This design was run with modified .lib files in place of the original ASAP7 PDK's. Gate delays, capacitances and power were changed (see the excerpt below), so these are not the results of the original ASAP7. The PDK's .lef, .gds and wire RC files are unchanged.

==> src/rtl/exe_muldiv.sv <==
// HI/LO unit: signed MULT done in one cycle, signed DIV done 1 bit/cycle, MFHI/MFLO read port.
// Latency: MULT writes HI/LO at the end of its cycle; DIV stalls DIV_CYCLES+1 cycles (1 for /0). Backpressure: stallreq_exe holds the pipe while a DIV runs.
module exe_muldiv #(
    parameter int DIV_CYCLES = 32
) (
    input  logic        cpu_clk,
    input  logic        rst,
    input  logic [7:0]  exe_aluop_i,
    input  logic        exe_whilo_i,
    input  logic [31:0] exe_src1_i,
    input  logic [31:0] exe_src2_i,
    output logic [31:0] hilo_rd_o,
    output logic [31:0] hi_o,
    output logic [31:0] lo_o,
    output logic        stallreq_exe,
    output logic        div_busy_o
);

    localparam logic [7:0] OP_MULT = 8'h14;
    localparam logic [7:0] OP_DIV  = 8'h16;
    localparam logic [7:0] OP_MFHI = 8'h0C;
    localparam logic [7:0] OP_MFLO = 8'h0D;
    localparam int         CW      = $clog2(DIV_CYCLES + 1);
    localparam logic [CW-1:0] LAST_ITER = CW'(DIV_CYCLES - 1);

    typedef enum logic [1:0] {
        IDLE = 2'd0,
        BUSY = 2'd1,
        DONE = 2'd2
    } state_e;

    state_e        state_q;
    logic [CW-1:0] count_q;
    logic [31:0]   rem_q;
    logic [31:0]   quo_q;
    logic [31:0]   dvs_q;
    logic          qsign_q;
    logic          rsign_q;
    logic [31:0]   hi_q;
    logic [31:0]   lo_q;

    logic          start_mul;
    logic          start_div;
    logic [31:0]   abs1;
    logic [31:0]   abs2;
    logic [63:0]   prod;
    logic [32:0]   rem_shift;
    logic          rem_ge;
    logic [31:0]   rem_d;
    logic [31:0]   quo_d;
    logic [31:0]   hi_div;
    logic [31:0]   lo_div;

    assign start_mul = exe_whilo_i && (exe_aluop_i == OP_MULT);
    assign start_div = exe_whilo_i && (exe_aluop_i == OP_DIV);

    assign abs1 = exe_src1_i[31] ? (~exe_src1_i + 32'd1) : exe_src1_i;
    assign abs2 = exe_src2_i[31] ? (~exe_src2_i + 32'd1) : exe_src2_i;
    assign prod = $signed(exe_src1_i) * $signed(exe_src2_i);

    // Restoring step: bring the next dividend bit into the remainder, subtract if it fits.
    // When it fits the true difference is below the divisor, so 32-bit wraparound is exact.
    assign rem_shift = {rem_q, quo_q[31]};
    assign rem_ge    = (rem_shift >= {1'b0, dvs_q});
    assign rem_d     = rem_ge ? (rem_shift[31:0] - dvs_q) : rem_shift[31:0];
    assign quo_d     = {quo_q[30:0], rem_ge};

    assign hi_div = rsign_q ? (~rem_q + 32'd1) : rem_q;
    assign lo_div = qsign_q ? (~quo_q + 32'd1) : quo_q;

    always_ff @(posedge cpu_clk) begin
        if (rst) begin
            state_q <= IDLE;
            count_q <= '0;
            rem_q   <= '0;
            quo_q   <= '0;
            dvs_q   <= '0;
            qsign_q <= 1'b0;
            rsign_q <= 1'b0;
            hi_q    <= '0;
            lo_q    <= '0;
        end else begin
            case (state_q)
                IDLE: begin
                    if (start_mul) begin
                        hi_q <= prod[63:32];
                        lo_q <= prod[31:0];
                    end else if (start_div) begin
                        count_q <= '0;
                        if (exe_src2_i == 32'd0) begin
                            // Divide-by-zero result parked in rem/quo so DONE writes it unchanged.
                            rem_q   <= exe_src1_i;
                            quo_q   <= 32'hFFFF_FFFF;
                            dvs_q   <= '0;
                            qsign_q <= 1'b0;
                            rsign_q <= 1'b0;
                            state_q <= DONE;
                        end else begin
                            rem_q   <= '0;
                            quo_q   <= abs1;
                            dvs_q   <= abs2;
                            qsign_q <= exe_src1_i[31] ^ exe_src2_i[31];
                            rsign_q <= exe_src1_i[31];
                            state_q <= BUSY;
                        end
                    end
                end
                BUSY: begin
                    rem_q   <= rem_d;
                    quo_q   <= quo_d;
                    count_q <= count_q + CW'(1);
                    if (count_q == LAST_ITER) begin
                        state_q <= DONE;
                    end
                end
                DONE: begin
                    // The DIV is still on the inputs here; it retires on this edge, no restart.
                    hi_q    <= hi_div;
                    lo_q    <= lo_div;
                    state_q <= IDLE;
                end
                default: begin
                    state_q <= IDLE;
                end
            endcase
        end
    end

    always_comb begin
        hilo_rd_o = 32'd0;
        if (exe_aluop_i == OP_MFHI) begin
            hilo_rd_o = hi_q;
        end else if (exe_aluop_i == OP_MFLO) begin
            hilo_rd_o = lo_q;
        end
    end

    assign stallreq_exe = ((state_q == IDLE) && start_div) || (state_q == BUSY);
    assign div_busy_o   = (state_q == BUSY);
    assign hi_o         = hi_q;
    assign lo_o         = lo_q;

endmodule
==> config.mk <==
export PLATFORM = asap7
export DESIGN_NAME = exe_muldiv
export DESIGN_NICKNAME = d
export VERILOG_FILES = /design/src/rtl/exe_muldiv.sv
export SDC_FILE = /design/constraint.sdc
export NUM_CORES = 2
export LEC_CHECK = 0
export BUFFER_PORTS_ARGS = -buffer_cell BUFx2_ASAP7_75t_R
export CAP_MARGIN = 40
export CELL_PAD_IN_SITES_DETAIL_PLACEMENT = 1
export CELL_PAD_IN_SITES_GLOBAL_PLACEMENT = 1
export CORE_UTILIZATION = 35
export CORNER = WC
export DETAILED_ROUTE_END_ITERATION = 6
export HOLD_SLACK_MARGIN = 15.0
export PLACE_DENSITY = 0.6
export SYNTH_ARGS = -nofsm -noshare
export SYNTH_HDL_FRONTEND = slang
export SYNTH_SLANG_ARGS = --single-unit
export WC_NLDM_LIB_FILES = /design/modified/asap7sc7p5t_AO_RVT_SS_nldm_211120.lib /design/modified/asap7sc7p5t_INVBUF_RVT_SS_nldm_220122.lib /design/modified/asap7sc7p5t_OA_RVT_SS_nldm_211120.lib /design/modified/asap7sc7p5t_SIMPLE_RVT_SS_nldm_211120.lib /design/modified/asap7sc7p5t_SEQ_RVT_SS_nldm_220123.lib
==> constraint.sdc <==
# times in ps, capacitances in fF
create_clock -name cpu_clk -period 3430 [get_ports cpu_clk]
set_clock_uncertainty 5 [all_clocks]
set_input_delay 514.5 -clock cpu_clk [delete_from_list [all_inputs] [get_ports cpu_clk]]
set_output_delay 514.5 -clock cpu_clk [all_outputs]
set_load 3 [all_outputs]
==> asap7_excerpts/config.mk <==
# From asap7/config.mk (excerpt)
# The design's config.mk overrides what is set with ?=.
export DONT_USE_CELLS          = *x1p*_ASAP7* *xp*_ASAP7*
export DONT_USE_CELLS          += SDF* ICG*
export IO_PLACER_H             ?= M4
export IO_PLACER_V             ?= M5
export MIN_ROUTING_LAYER       ?= M2
export MIN_CLK_ROUTING_LAYER   ?= M4
export MAX_ROUTING_LAYER       ?= M7
==> asap7_excerpts/tech.lef <==
# From asap7/lef/asap7_tech_1x_201209.lef (excerpt)
LAYER M1
  TYPE ROUTING ;
  DIRECTION VERTICAL ;
  PITCH 0.036 ;
  WIDTH 0.018 ;
END M1
LAYER M2
  TYPE ROUTING ;
  DIRECTION HORIZONTAL ;
  WIDTH 0.018 ;
  PITCH 0.045 0.036 ;
END M2
LAYER M3
  TYPE ROUTING ;
  DIRECTION VERTICAL ;
  PITCH 0.036 ;
  WIDTH 0.018 ;
END M3
LAYER M4
  TYPE ROUTING ;
  DIRECTION HORIZONTAL ;
  PITCH 0.048 ;
  WIDTH 0.024 ;
END M4
LAYER M5
  TYPE ROUTING ;
  DIRECTION VERTICAL ;
  PITCH 0.048 ;
  WIDTH 0.024 ;
END M5
LAYER M6
  TYPE ROUTING ;
  DIRECTION HORIZONTAL ;
  PITCH 0.064 ;
  WIDTH 0.032 ;
END M6
LAYER M7
  TYPE ROUTING ;
  DIRECTION VERTICAL ;
  PITCH 0.064 ;
  WIDTH 0.032 ;
  TYPE ROUTING ;
  DIRECTION VERTICAL ;
END M7
# From asap7/lef/asap7sc7p5t_28_R_1x_220121a.lef (excerpt)
SITE asap7sc7p5t
  CLASS CORE ;
  SIZE 0.054 BY 0.270 ;
END asap7sc7p5t
==> asap7_excerpts/setRC.tcl <==
# From asap7/setRC.tcl (excerpt)
# kohm/um and fF/um, for estimates until the routed wires are extracted.
set_layer_rc -layer M2 -resistance 4.62311E-02 -capacitance 1.84542E-01
set_layer_rc -layer M3 -resistance 3.63251E-02 -capacitance 1.53955E-01
set_layer_rc -layer M4 -resistance 2.03083E-02 -capacitance 1.89434E-01
set_layer_rc -layer M5 -resistance 1.93005E-02 -capacitance 1.71593E-01
set_layer_rc -layer M6 -resistance 1.18619E-02 -capacitance 1.76146E-01
set_layer_rc -layer M7 -resistance 1.25311E-02 -capacitance 1.47030E-01
set_wire_rc -signal -resistance 3.23151E-02 -capacitance 1.73323E-01
set_wire_rc -clock -resistance 5.13971E-02 -capacitance 1.44549E-01
==> asap7_excerpts/modified/cells.lib <==
/* Modified .lib (not the original ASAP7 values) */
/* An excerpt, not the whole library; the values are the modified ones that the flow read. Cells:
   for some kinds of gate, the type with the most instances after synthesis. It also covers part of
   the worst setup path after layout. Some of that path's arcs have their delay table, with only the
   index points near the path's slews and loads. Of an arc's conditions, only those that set its
   delay on the path are kept. Further tables are examples, with their first few index points only.
   Units and nominal conditions, the same in each file, are given once. Other cells, attributes and
   tables are omitted. */
/* /design/modified/asap7sc7p5t_AO_RVT_SS_nldm_211120.lib (modified) */
library (asap7sc7p5t_AO_RVT_SS_nldm_211120) {
  delay_model : table_lookup;
  capacitive_load_unit (1,ff);
  leakage_power_unit : "1pW";
  time_unit : "1ps";
  voltage_unit : "1V";
  nom_voltage : 0.63;
  lu_table_template (delay_template_7x7_x1) {
    variable_1 : input_net_transition;
    variable_2 : total_output_net_capacitance;
  }
  cell (AO21x1_ASAP7_75t_R) {
    area : 0.08748;
    leakage_power () {
      value : 2138.06;
    }
    pin (Y) {
      direction : output;
      function : "(A1 * A2) + (B)";
      timing () {
        related_pin : "A2";
        timing_sense : positive_unate;
        timing_type : combinational;
        cell_fall (delay_template_7x7_x1) {
          index_1 ("10, 20");
          index_2 ("0.72, 1.44");
          values ( \
            "47.4033, 54.6946", \
            "51.9952, 59.2693" \
          );
        }
      }
    }
    pin (A1) {
      direction : input;
      capacitance : 0.540231;
    }
    pin (A2) {
      direction : input;
      capacitance : 0.554665;
    }
    pin (B) {
      direction : input;
      capacitance : 0.555598;
    }
  }
}
/* /design/modified/asap7sc7p5t_INVBUF_RVT_SS_nldm_220122.lib (modified) */
library (asap7sc7p5t_INVBUF_RVT_SS_nldm_211120) {
  lu_table_template (delay_template_7x7_x1) {
    variable_1 : input_net_transition;
    variable_2 : total_output_net_capacitance;
  }
  power_lut_template (power_template_7x7_x1) {
    variable_1 : input_transition_time;
    variable_2 : total_output_net_capacitance;
  }
  cell (BUFx2_ASAP7_75t_R) {
    area : 0.0729;
    leakage_power () {
      value : 2942;
    }
    pin (Y) {
      direction : output;
      function : "A";
    }
    pin (A) {
      direction : input;
      capacitance : 0.572345;
    }
  }
  cell (BUFx5_ASAP7_75t_R) {
    area : 0.11664;
    pin (Y) {
      direction : output;
      function : "A";
      timing () {
        related_pin : "A";
        timing_sense : positive_unate;
        timing_type : combinational;
        cell_rise (delay_template_7x7_x1) {
          index_1 ("160, 320");
          index_2 ("11.52, 23.04");
          values ( \
            "157.009, 185.712", \
            "201.812, 231.54" \
          );
        }
      }
    }
    pin (A) {
      direction : input;
      capacitance : 0.663891;
    }
  }
  cell (INVx1_ASAP7_75t_R) {
    area : 0.04374;
    leakage_power () {
      value : 954.663;
    }
    pin (Y) {
      direction : output;
      function : "!A";
      timing () {
        related_pin : "A";
        timing_sense : negative_unate;
        timing_type : combinational;
        cell_fall (delay_template_7x7_x1) {
          index_1 ("10, 20, 40, 80, 160");
          index_2 ("0.72, 1.44, 2.88");
          values ( \
            "16.7643, 22.5032, 34.254", \
            "22.2466, 28.8295, 40.512", \
            "29.998, 39.3009, 53.3134", \
            "40.4551, 53.8657, 73.5264", \
            "54.7446, 73.2626, 100.354" \
          );
        }
      }
      internal_power () {
        related_pin : "A";
        rise_power (power_template_7x7_x1) {
          index_1 ("5, 10, 20");
          index_2 ("0.72, 1.44");
          values ( \
            "0.0949196, 0.0963849", \
            "0.0922062, 0.0942948", \
            "0.0890971, 0.0905411" \
          );
        }
      }
    }
    pin (A) {
      direction : input;
      capacitance : 0.538252;
    }
  }
}
/* /design/modified/asap7sc7p5t_OA_RVT_SS_nldm_211120.lib (modified) */
library (asap7sc7p5t_OA_RVT_SS_nldm_211120) {
  lu_table_template (delay_template_7x7_x1) {
    variable_1 : input_net_transition;
    variable_2 : total_output_net_capacitance;
  }
  cell (OA211x2_ASAP7_75t_R) {
    area : 0.11664;
    pin (Y) {
      direction : output;
      function : "(A1 * B * C) + (A2 * B * C)";
      timing () {
        related_pin : "B";
        timing_sense : positive_unate;
        timing_type : combinational;
        when : "(A1 * A2 * C)";
        cell_fall (delay_template_7x7_x1) {
          index_1 ("10, 20, 40, 80");
          index_2 ("1.44, 2.88");
          values ( \
            "97.864, 109.07", \
            "103.629, 114.83", \
            "116.273, 127.466", \
            "143.635, 154.533" \
          );
        }
      }
    }
    pin (A1) {
      direction : input;
      capacitance : 0.443468;
    }
    pin (A2) {
      direction : input;
      capacitance : 0.471775;
    }
    pin (B) {
      direction : input;
      capacitance : 0.357643;
    }
    pin (C) {
      direction : input;
      capacitance : 0.367653;
    }
  }
  cell (OA21x2_ASAP7_75t_R) {
    area : 0.10206;
    leakage_power () {
      value : 4018.04;
    }
    pin (Y) {
      direction : output;
      function : "(A1 * B) + (A2 * B)";
    }
    pin (A1) {
      direction : input;
      capacitance : 0.502745;
    }
    pin (A2) {
      direction : input;
      capacitance : 0.532066;
    }
    pin (B) {
      direction : input;
      capacitance : 0.520976;
    }
  }
}
/* /design/modified/asap7sc7p5t_SIMPLE_RVT_SS_nldm_211120.lib (modified) */
library (asap7sc7p5t_SIMPLE_RVT_SS_nldm_211120) {
  lu_table_template (delay_template_7x7_x1) {
    variable_1 : input_net_transition;
    variable_2 : total_output_net_capacitance;
  }
  power_lut_template (power_template_7x7_x1) {
    variable_1 : input_transition_time;
    variable_2 : total_output_net_capacitance;
  }
  cell (AND2x2_ASAP7_75t_R) {
    area : 0.08748;
    leakage_power () {
      value : 3568.37;
    }
    pin (Y) {
      direction : output;
      function : "(A * B)";
      internal_power () {
        related_pin : "B";
        rise_power (power_template_7x7_x1) {
          index_1 ("5, 10, 20");
          index_2 ("1.44, 2.88, 5.76");
          values ( \
            "0.0958051, 0.0999796, 0.103687", \
            "0.0946335, 0.0985313, 0.10234", \
            "0.0921833, 0.0957934, 0.0993897" \
          );
        }
      }
    }
    pin (A) {
      direction : input;
      capacitance : 0.402746;
    }
    pin (B) {
      direction : input;
      capacitance : 0.441349;
    }
  }
  cell (AND4x1_ASAP7_75t_R) {
    area : 0.10206;
    pin (Y) {
      direction : output;
      function : "(A * B * C * D)";
      timing () {
        related_pin : "B";
        timing_sense : positive_unate;
        timing_type : combinational;
        cell_rise (delay_template_7x7_x1) {
          index_1 ("20, 40, 80, 160");
          index_2 ("0.72, 1.44, 2.88, 5.76");
          values ( \
            "49.4657, 56.7854, 68.9662, 90.7156", \
            "54.7833, 61.9344, 74.0925, 95.8179", \
            "63.897, 71.3222, 83.7857, 105.671", \
            "77.9172, 85.4837, 98.1617, 120.413" \
          );
        }
      }
    }
    pin (A) {
      direction : input;
      capacitance : 0.497755;
    }
    pin (B) {
      direction : input;
      capacitance : 0.459847;
    }
    pin (C) {
      direction : input;
      capacitance : 0.456578;
    }
    pin (D) {
      direction : input;
      capacitance : 0.473833;
    }
  }
  cell (FAx1_ASAP7_75t_R) {
    area : 0.20412;
    leakage_power () {
      value : 4081.18;
    }
    pin (CON) {
      direction : output;
      function : "(!A * !B) + (!A * !CI) + (!B * !CI)";
      internal_power () {
        related_pin : "CI";
        when : "(!A * B)";
        rise_power (power_template_7x7_x1) {
          index_1 ("5, 10, 20");
          index_2 ("0.72, 1.44, 2.88");
          values ( \
            "0.129584, 0.130046, 0.130653", \
            "0.128794, 0.129592, 0.130351", \
            "0.126788, 0.127781, 0.12899" \
          );
        }
      }
    }
    pin (SN) {
      direction : output;
      function : "(A * B * !CI) + (A * !B * CI) + (!A * B * CI) + (!A * !B * !CI)";
      timing () {
        related_pin : "CON";
        timing_sense : negative_unate;
        timing_type : combinational_fall;
        when : "(A * B * !CI)";
        cell_fall (delay_template_7x7_x1) {
          index_1 ("40, 80, 160, 320");
          index_2 ("0.72, 1.44, 2.88");
          values ( \
            "34.1107, 42.8231, 57.1108", \
            "45.4907, 57.5304, 76.3909", \
            "60.1978, 77.0956, 103.107", \
            "80.1028, 103.333, 139.822" \
          );
        }
      }
    }
    pin (A) {
      direction : input;
      capacitance : 1.49646;
    }
    pin (B) {
      direction : input;
      capacitance : 1.6374;
    }
    pin (CI) {
      direction : input;
      capacitance : 1.24253;
    }
  }
  cell (NAND2x1_ASAP7_75t_R) {
    area : 0.08748;
    leakage_power () {
      value : 1315.67;
    }
    pin (Y) {
      direction : output;
      function : "(!A) + (!B)";
      timing () {
        related_pin : "A";
        timing_sense : negative_unate;
        timing_type : combinational;
        cell_rise (delay_template_7x7_x1) {
          index_1 ("5, 10, 20");
          index_2 ("0.72, 1.44");
          values ( \
            "17.6626, 23.2631", \
            "19.6026, 25.2513", \
            "23.777, 29.3913" \
          );
        }
      }
    }
    pin (A) {
      direction : input;
      capacitance : 0.82316;
    }
    pin (B) {
      direction : input;
      capacitance : 0.822755;
    }
  }
  cell (NOR2x1_ASAP7_75t_R) {
    area : 0.08748;
    leakage_power () {
      value : 2339.88;
    }
    pin (Y) {
      direction : output;
      function : "(!A * !B)";
      timing () {
        related_pin : "A";
        timing_sense : negative_unate;
        timing_type : combinational;
        cell_rise (delay_template_7x7_x1) {
          index_1 ("5, 10, 20");
          index_2 ("0.72, 1.44");
          values ( \
            "16.7336, 22.3138", \
            "18.6922, 24.3137", \
            "22.0826, 27.7462" \
          );
        }
      }
    }
    pin (A) {
      direction : input;
      capacitance : 1.13765;
    }
    pin (B) {
      direction : input;
      capacitance : 1.15634;
    }
  }
  cell (OR2x2_ASAP7_75t_R) {
    area : 0.08748;
    leakage_power () {
      value : 3524.74;
    }
    pin (Y) {
      direction : output;
      function : "(A) + (B)";
      timing () {
        related_pin : "A";
        timing_sense : positive_unate;
        timing_type : combinational;
        cell_rise (delay_template_7x7_x1) {
          index_1 ("5, 10");
          index_2 ("1.44, 2.88, 5.76");
          values ( \
            "35.5163, 42.7406, 55.8161", \
            "38.0801, 45.2976, 58.4142" \
          );
        }
      }
    }
    pin (A) {
      direction : input;
      capacitance : 0.477764;
    }
    pin (B) {
      direction : input;
      capacitance : 0.491689;
    }
  }
  cell (XNOR2x2_ASAP7_75t_R) {
    area : 0.16038;
    leakage_power () {
      value : 4624.74;
    }
    pin (Y) {
      direction : output;
      function : "(A * B) + (!A * !B)";
      timing () {
        related_pin : "B";
        timing_sense : negative_unate;
        timing_type : combinational;
        when : "!A";
        cell_fall (delay_template_7x7_x1) {
          index_1 ("20, 40");
          index_2 ("1.44, 2.88");
          values ( \
            "59.3086, 65.2425", \
            "65.0473, 70.991" \
          );
        }
      }
    }
    pin (A) {
      direction : input;
      capacitance : 0.84806;
    }
    pin (B) {
      direction : input;
      capacitance : 0.807264;
    }
  }
}
/* /design/modified/asap7sc7p5t_SEQ_RVT_SS_nldm_220123.lib (modified) */
library (asap7sc7p5t_SEQ_RVT_SS_nldm_220123) {
  lu_table_template (delay_template_7x7) {
    variable_1 : input_net_transition;
    variable_2 : total_output_net_capacitance;
  }
  cell (DFFHQNx1_ASAP7_75t_R) {
    area : 0.2916;
    leakage_power () {
      value : 4029.75;
    }
    pin (QN) {
      direction : output;
      function : "IQN";
      timing () {
        related_pin : "CLK";
        timing_sense : non_unate;
        timing_type : rising_edge;
        cell_rise (delay_template_7x7) {
          index_1 ("5, 10, 20");
          index_2 ("0.72, 1.44");
          values ( \
            "82.6722, 91.8416", \
            "84.8406, 94.0038", \
            "89.2568, 98.4142" \
          );
        }
      }
    }
    pin (CLK) {
      direction : input;
      capacitance : 0.41984;
    }
    pin (D) {
      direction : input;
      capacitance : 0.493242;
    }
    ff (IQN,IQNN) {
      clocked_on : "CLK";
      next_state : "!D";
    }
  }
}
The following results are with the modified .lib, not the original.
# ---- Use of the excerpt's cells after synthesis
# cell count area_um2
set synth_cell_usage {}
lappend synth_cell_usage {INVx1 1971 86.212}
lappend synth_cell_usage {AND2x2 1027 89.842}
lappend synth_cell_usage {FAx1 1026 209.427}
lappend synth_cell_usage {BUFx2 474 34.555}
lappend synth_cell_usage {XNOR2x2 356 57.095}
lappend synth_cell_usage {NAND2x1 297 25.982}
lappend synth_cell_usage {DFFHQNx1 170 49.572}
lappend synth_cell_usage {AO21x1 152 13.297}
lappend synth_cell_usage {OA21x2 149 15.207}
lappend synth_cell_usage {NOR2x1 143 12.510}
lappend synth_cell_usage {OA211x2 126 14.697}
lappend synth_cell_usage {OR2x2 89 7.786}
lappend synth_cell_usage {AND4x1 32 3.266}
lappend synth_cell_usage {{other types (23)} 803 101.550}
lappend synth_cell_usage {total 6815 720.996}

# ---- Worst setup path after layout, arc by arc
# With extracted wires. A load is pins plus wire; the timer also models wire resistance, so a delay can differ from the table's value at that load.
dict set report layout_launch {
  kind {input to register}
  port_arrival_ps 514.5
}
# cell pins edge_in_out input_wire_delay_ps input_slew_ps load_fF cell_delay_ps out_arrival_ps
set layout_path_arcs {}
lappend layout_path_arcs {BUFx3 {A to Y} {rise to rise} 0.1 0.2 23.72 111.6 626.2}
lappend layout_path_arcs {BUFx5 {A to Y} {rise to rise} 33.7 260.9 14.52 191.4 851.2}
lappend layout_path_arcs {AND2x2 {B to Y} {rise to rise} 4.5 109.6 1.71 60.1 915.8}
lappend layout_path_arcs {FAx1 {B to CON} {rise to fall} 0.1 30.1 0.67 42.7 958.6}
lappend layout_path_arcs {FAx1 {CON to SN} {fall to rise} 0.0 48.8 0.59 40.1 998.7}
lappend layout_path_arcs {INVx1 {A to Y} {rise to fall} 0.0 74.4 1.82 56.7 1055.4}
lappend layout_path_arcs {FAx1 {B to CON} {fall to rise} 0.1 61.6 0.66 66.0 1121.6}
lappend layout_path_arcs {FAx1 {CON to SN} {rise to fall} 0.0 86.5 0.69 46.2 1167.8}
lappend layout_path_arcs {INVx1 {A to Y} {fall to rise} 0.1 60.9 1.74 56.9 1224.8}
lappend layout_path_arcs {FAx1 {B to CON} {rise to fall} 0.1 68.9 0.89 61.9 1286.8}
lappend layout_path_arcs {FAx1 {CON to SN} {fall to rise} 0.0 65.4 0.76 47.7 1334.5}
lappend layout_path_arcs {INVx1 {A to Y} {rise to fall} 0.1 90.6 1.67 59.7 1394.3}
lappend layout_path_arcs {{[13 not listed]} -- -- -- -- -- -- --}
lappend layout_path_arcs {INVx1 {A to Y} {fall to rise} 0.1 17.4 1.07 27.7 2416.1}
lappend layout_path_arcs {OA21x2 {A1 to Y} {rise to rise} 0.1 34.5 1.06 69.1 2485.2}
lappend layout_path_arcs {AND2x2 {A to Y} {rise to rise} 0.1 29.7 1.02 36.7 2522.1}
lappend layout_path_arcs {AND3x1 {B to Y} {rise to rise} 0.0 18.0 0.68 40.6 2562.7}
lappend layout_path_arcs {INVx1 {A to Y} {rise to fall} 0.1 22.3 1.83 33.2 2596.0}
lappend layout_path_arcs {AOI21x1 {B to Y} {fall to rise} 0.1 39.4 2.28 56.7 2652.8}
lappend layout_path_arcs {OA31x2 {A1 to Y} {rise to rise} 0.4 113.6 3.35 143.4 2796.5}
lappend layout_path_arcs {AND4x1 {B to Y} {rise to rise} 1.6 66.1 1.45 68.1 2866.2}
lappend layout_path_arcs {OA31x2 {A1 to Y} {rise to rise} 0.1 37.6 0.91 86.2 2952.6}
lappend layout_path_arcs {XNOR2x2 {B to Y} {rise to fall} 0.1 31.5 0.62 59.2 3011.9}
lappend layout_path_arcs {AO21x1 {A2 to Y} {fall to fall} 0.0 15.5 0.43 47.0 3058.9}
lappend layout_path_arcs {OA211x2 {B to Y} {fall to fall} 0.0 27.0 0.53 100.9 3159.9}
dict set report layout_path_end {
  t_arrival_ps 3159.9
  required_ps 3600.4
  setup_slack_ps 440.4
}

The following results are with the modified .lib, not the original.
==> impl_metrics.yaml <==
run_status:
  status: "completed"
clocking:
  clk_pin_slew_ps: 38
  cts_inserted_buffers: 17
  cts.path.max_buffers: 2
  cts.repair.resized: 0
  root_buffer: "BUFx16f"
  hold_buffers: 0
  htreeDepth: 4
  cts_setup_buffers: 0
  insertion_delay_ps: 200
  cts_tree: "built"
  cts.sinks: 170
yosys:
  synth_nets: 7916
  synth_warnings: 1
  synth.distinct_cells: 36
  avgSynthCellArea_um2: 0.106
  synth_common_cells: "INVx1 (1,971), AND2x2 (1,027), FAx1 (1,026)"
  ys.flop_type: "DFFHQNx1"
  synthArstFlopShare_pct: 0
  ys_ff_latch: 170
  synthCells: 6815
  synth_top_cell_area_share_pct: 29.0
  syn_area_um2: 721
  synth.most_common_cell: "INVx1"
  yosysSeqAreaShare_pct: 6.88
  synthTopCellsByArea: "FAx1 (29%), AND2x2 (12%), INVx1 (12%), XNOR2x2 (7.9%), DFFHQNx1 (6.9%)"
  synth_area_leader_cell: "FAx1"
setup_path:
  worstSetupStartpoint: "exe_src1_i[14]"
  required_ps: 3600
  crit_slowest_cell: "FAx1"
  cp-end-kind: "flop"
  critPathMaxStageDelay_ps: 197
  critical_path_class: "primary input to flop"
  path_max_fanout: 23
  critPathArrivalTime_ps: 3160
  cpMostUsedCell: "INVx1"
  r2r-start: "rem_q[0]$_SDFFE_PP0P_"
  startpoint_type: "primary input"
timing:
  fin_crit_ps: 2990
  setup_violations: 0
  fmax_ghz: 0.334
  finalSetupTns_ps: 0
  period_share_pct: 87.2
  hold_viol_final: 0
  drv_slew: 0
  slew_headroom_pct: 8.07
  worstMarginPinSlew_ps: 294
  grt_setup_unrepaired: "no"
placed_design:
  dp_hpwl_um: 17200
  place.gp.congestion: 0.615
  portBuffers: 172
grt:
  grt_pass1_wl_um: 30800
  grt_max_degree: 65
  grt_pass1_vias: 50200
  grt_overflow: 0
  grt_use_total_pct: 11.0
routing:
  routed_wl_um: 20700
  drc: 0
  ant_nets: 0
  via_per_inst: 7.30
  vias: 51700
  drt_first_iter_violations: 1320
  wl_per_cell_um: 2.92
  drt_pass1_iterations: 4
die:
  core_mm2: 0.00205
  fp.dieW_um: 47.4
  io_pins: 173
  die_h_um: 47.4
  rows: 167
  initial_core_util_pct: 35.3
  dieArea_mm2: 0.00225
flow_run:
  cap_viol_max_count: 0
layout:
  drive_gt1_share_pct: 35.5
  nets: 7744
  antennaDiodeCount: 0
  fillers: 13000
  syn_to_final_growth_pct: 1.50
min_path:
  worst_hold_path_type: "flop to flop"
  worstHoldStart: "lo_o[2]$_SDFFE_PP0P_"
cells in the final DEF (no fill, tap or decap), types with 119 or more instances in the layout:
cell type,instances
NOR2x1,143
OA21x2,149
MAJx2,119
FAx1,1026
AO21x1,152
DFFHQNx1,168
AND3x1,132
AND2x2,1027
XOR2x2,164
XNOR2x2,356
OA211x2,126
INVx1,1968
BUFx2,163
NAND2x1,297
sequential cells by signal, summed over array words and instances (netlist names):
name	count
rem_q	32
rsign_q	1
qsign_q	1
count_q	6
dvs_q	32
quo_q	32
state_q	2
lo_o	32
hi_o	32
worst max-delay path, delay by kind of cell:
kind	cells	cell delay, ps
and+or+nand+nor	5	248
buffers and inverters	11	772
adders and majority gates	8	935
AOI/OAI and AO/OA	6	503
xor gates and xnor gates	2	145
cells by family (layout without fill, tap and decap cells):
kind of cell	after synthesis	in the layout	synth area share, %
compound gates	696	696	11.0
xor+xnor	520	520	11.6
fa+ha+maj	1145	1145	31.2
buf+inv	2449	2290	16.8
flops	170	170	6.88
simple gates	1835	1835	22.5
metrics by stage:
step	setup slack [ps]	utilization, %	instances	area (um^2)	hold slack, ps
5_1_grt	308	35.8	7074	732	134
6_report	440	35.8	7074	732	127
3_3_place_gp	245	35.3	7040	723	123
4_1_cts	441	35.8	7072	732	128
2_1_floorplan	176	-	6815	721	118
3_5_place_dp	252	35.3	7040	723	125
final cells by class:
type	instances	area [um^2]	area share (%)
clock buffer	20	7.76	1.06
clock inverter	12	0.889	0.122
inverter	1971	86.4	11.8
multi-input combinational	4196	550	75.2
sequential	170	49.6	6.78
tap	418	12.2	1.67
timing repair buffer	287	24.6	3.37
per-layer routing:
metal | GRT usage (%) | vias up | wire length [um]
M6 | 0 | 0 | 0
M7 | 0 | - | 0
M2 | 27.2 | 31900 | 8400
M4 | 1.83 | 139 | 1590
M5 | 0.943 | 0 | 232
M3 | 23.4 | 2408 | 10400
M1 | - | 17200 | -
worst paths after layout:
path         depth (start not counted)  slack [ps]                      to
max                                 32         440   hi_o[30]$_SDFFE_PP0P_
max reg2reg                         17        1604  rem_q[14]$_SDFFE_PP0P_
min reg2reg                          1         127    lo_o[2]$_SDFFE_PP0P_
min                                  1         127    lo_o[2]$_SDFFE_PP0P_
Power is not shown: default switching activity piles up to over one toggle a cycle in this logic, so the estimate is an artifact.
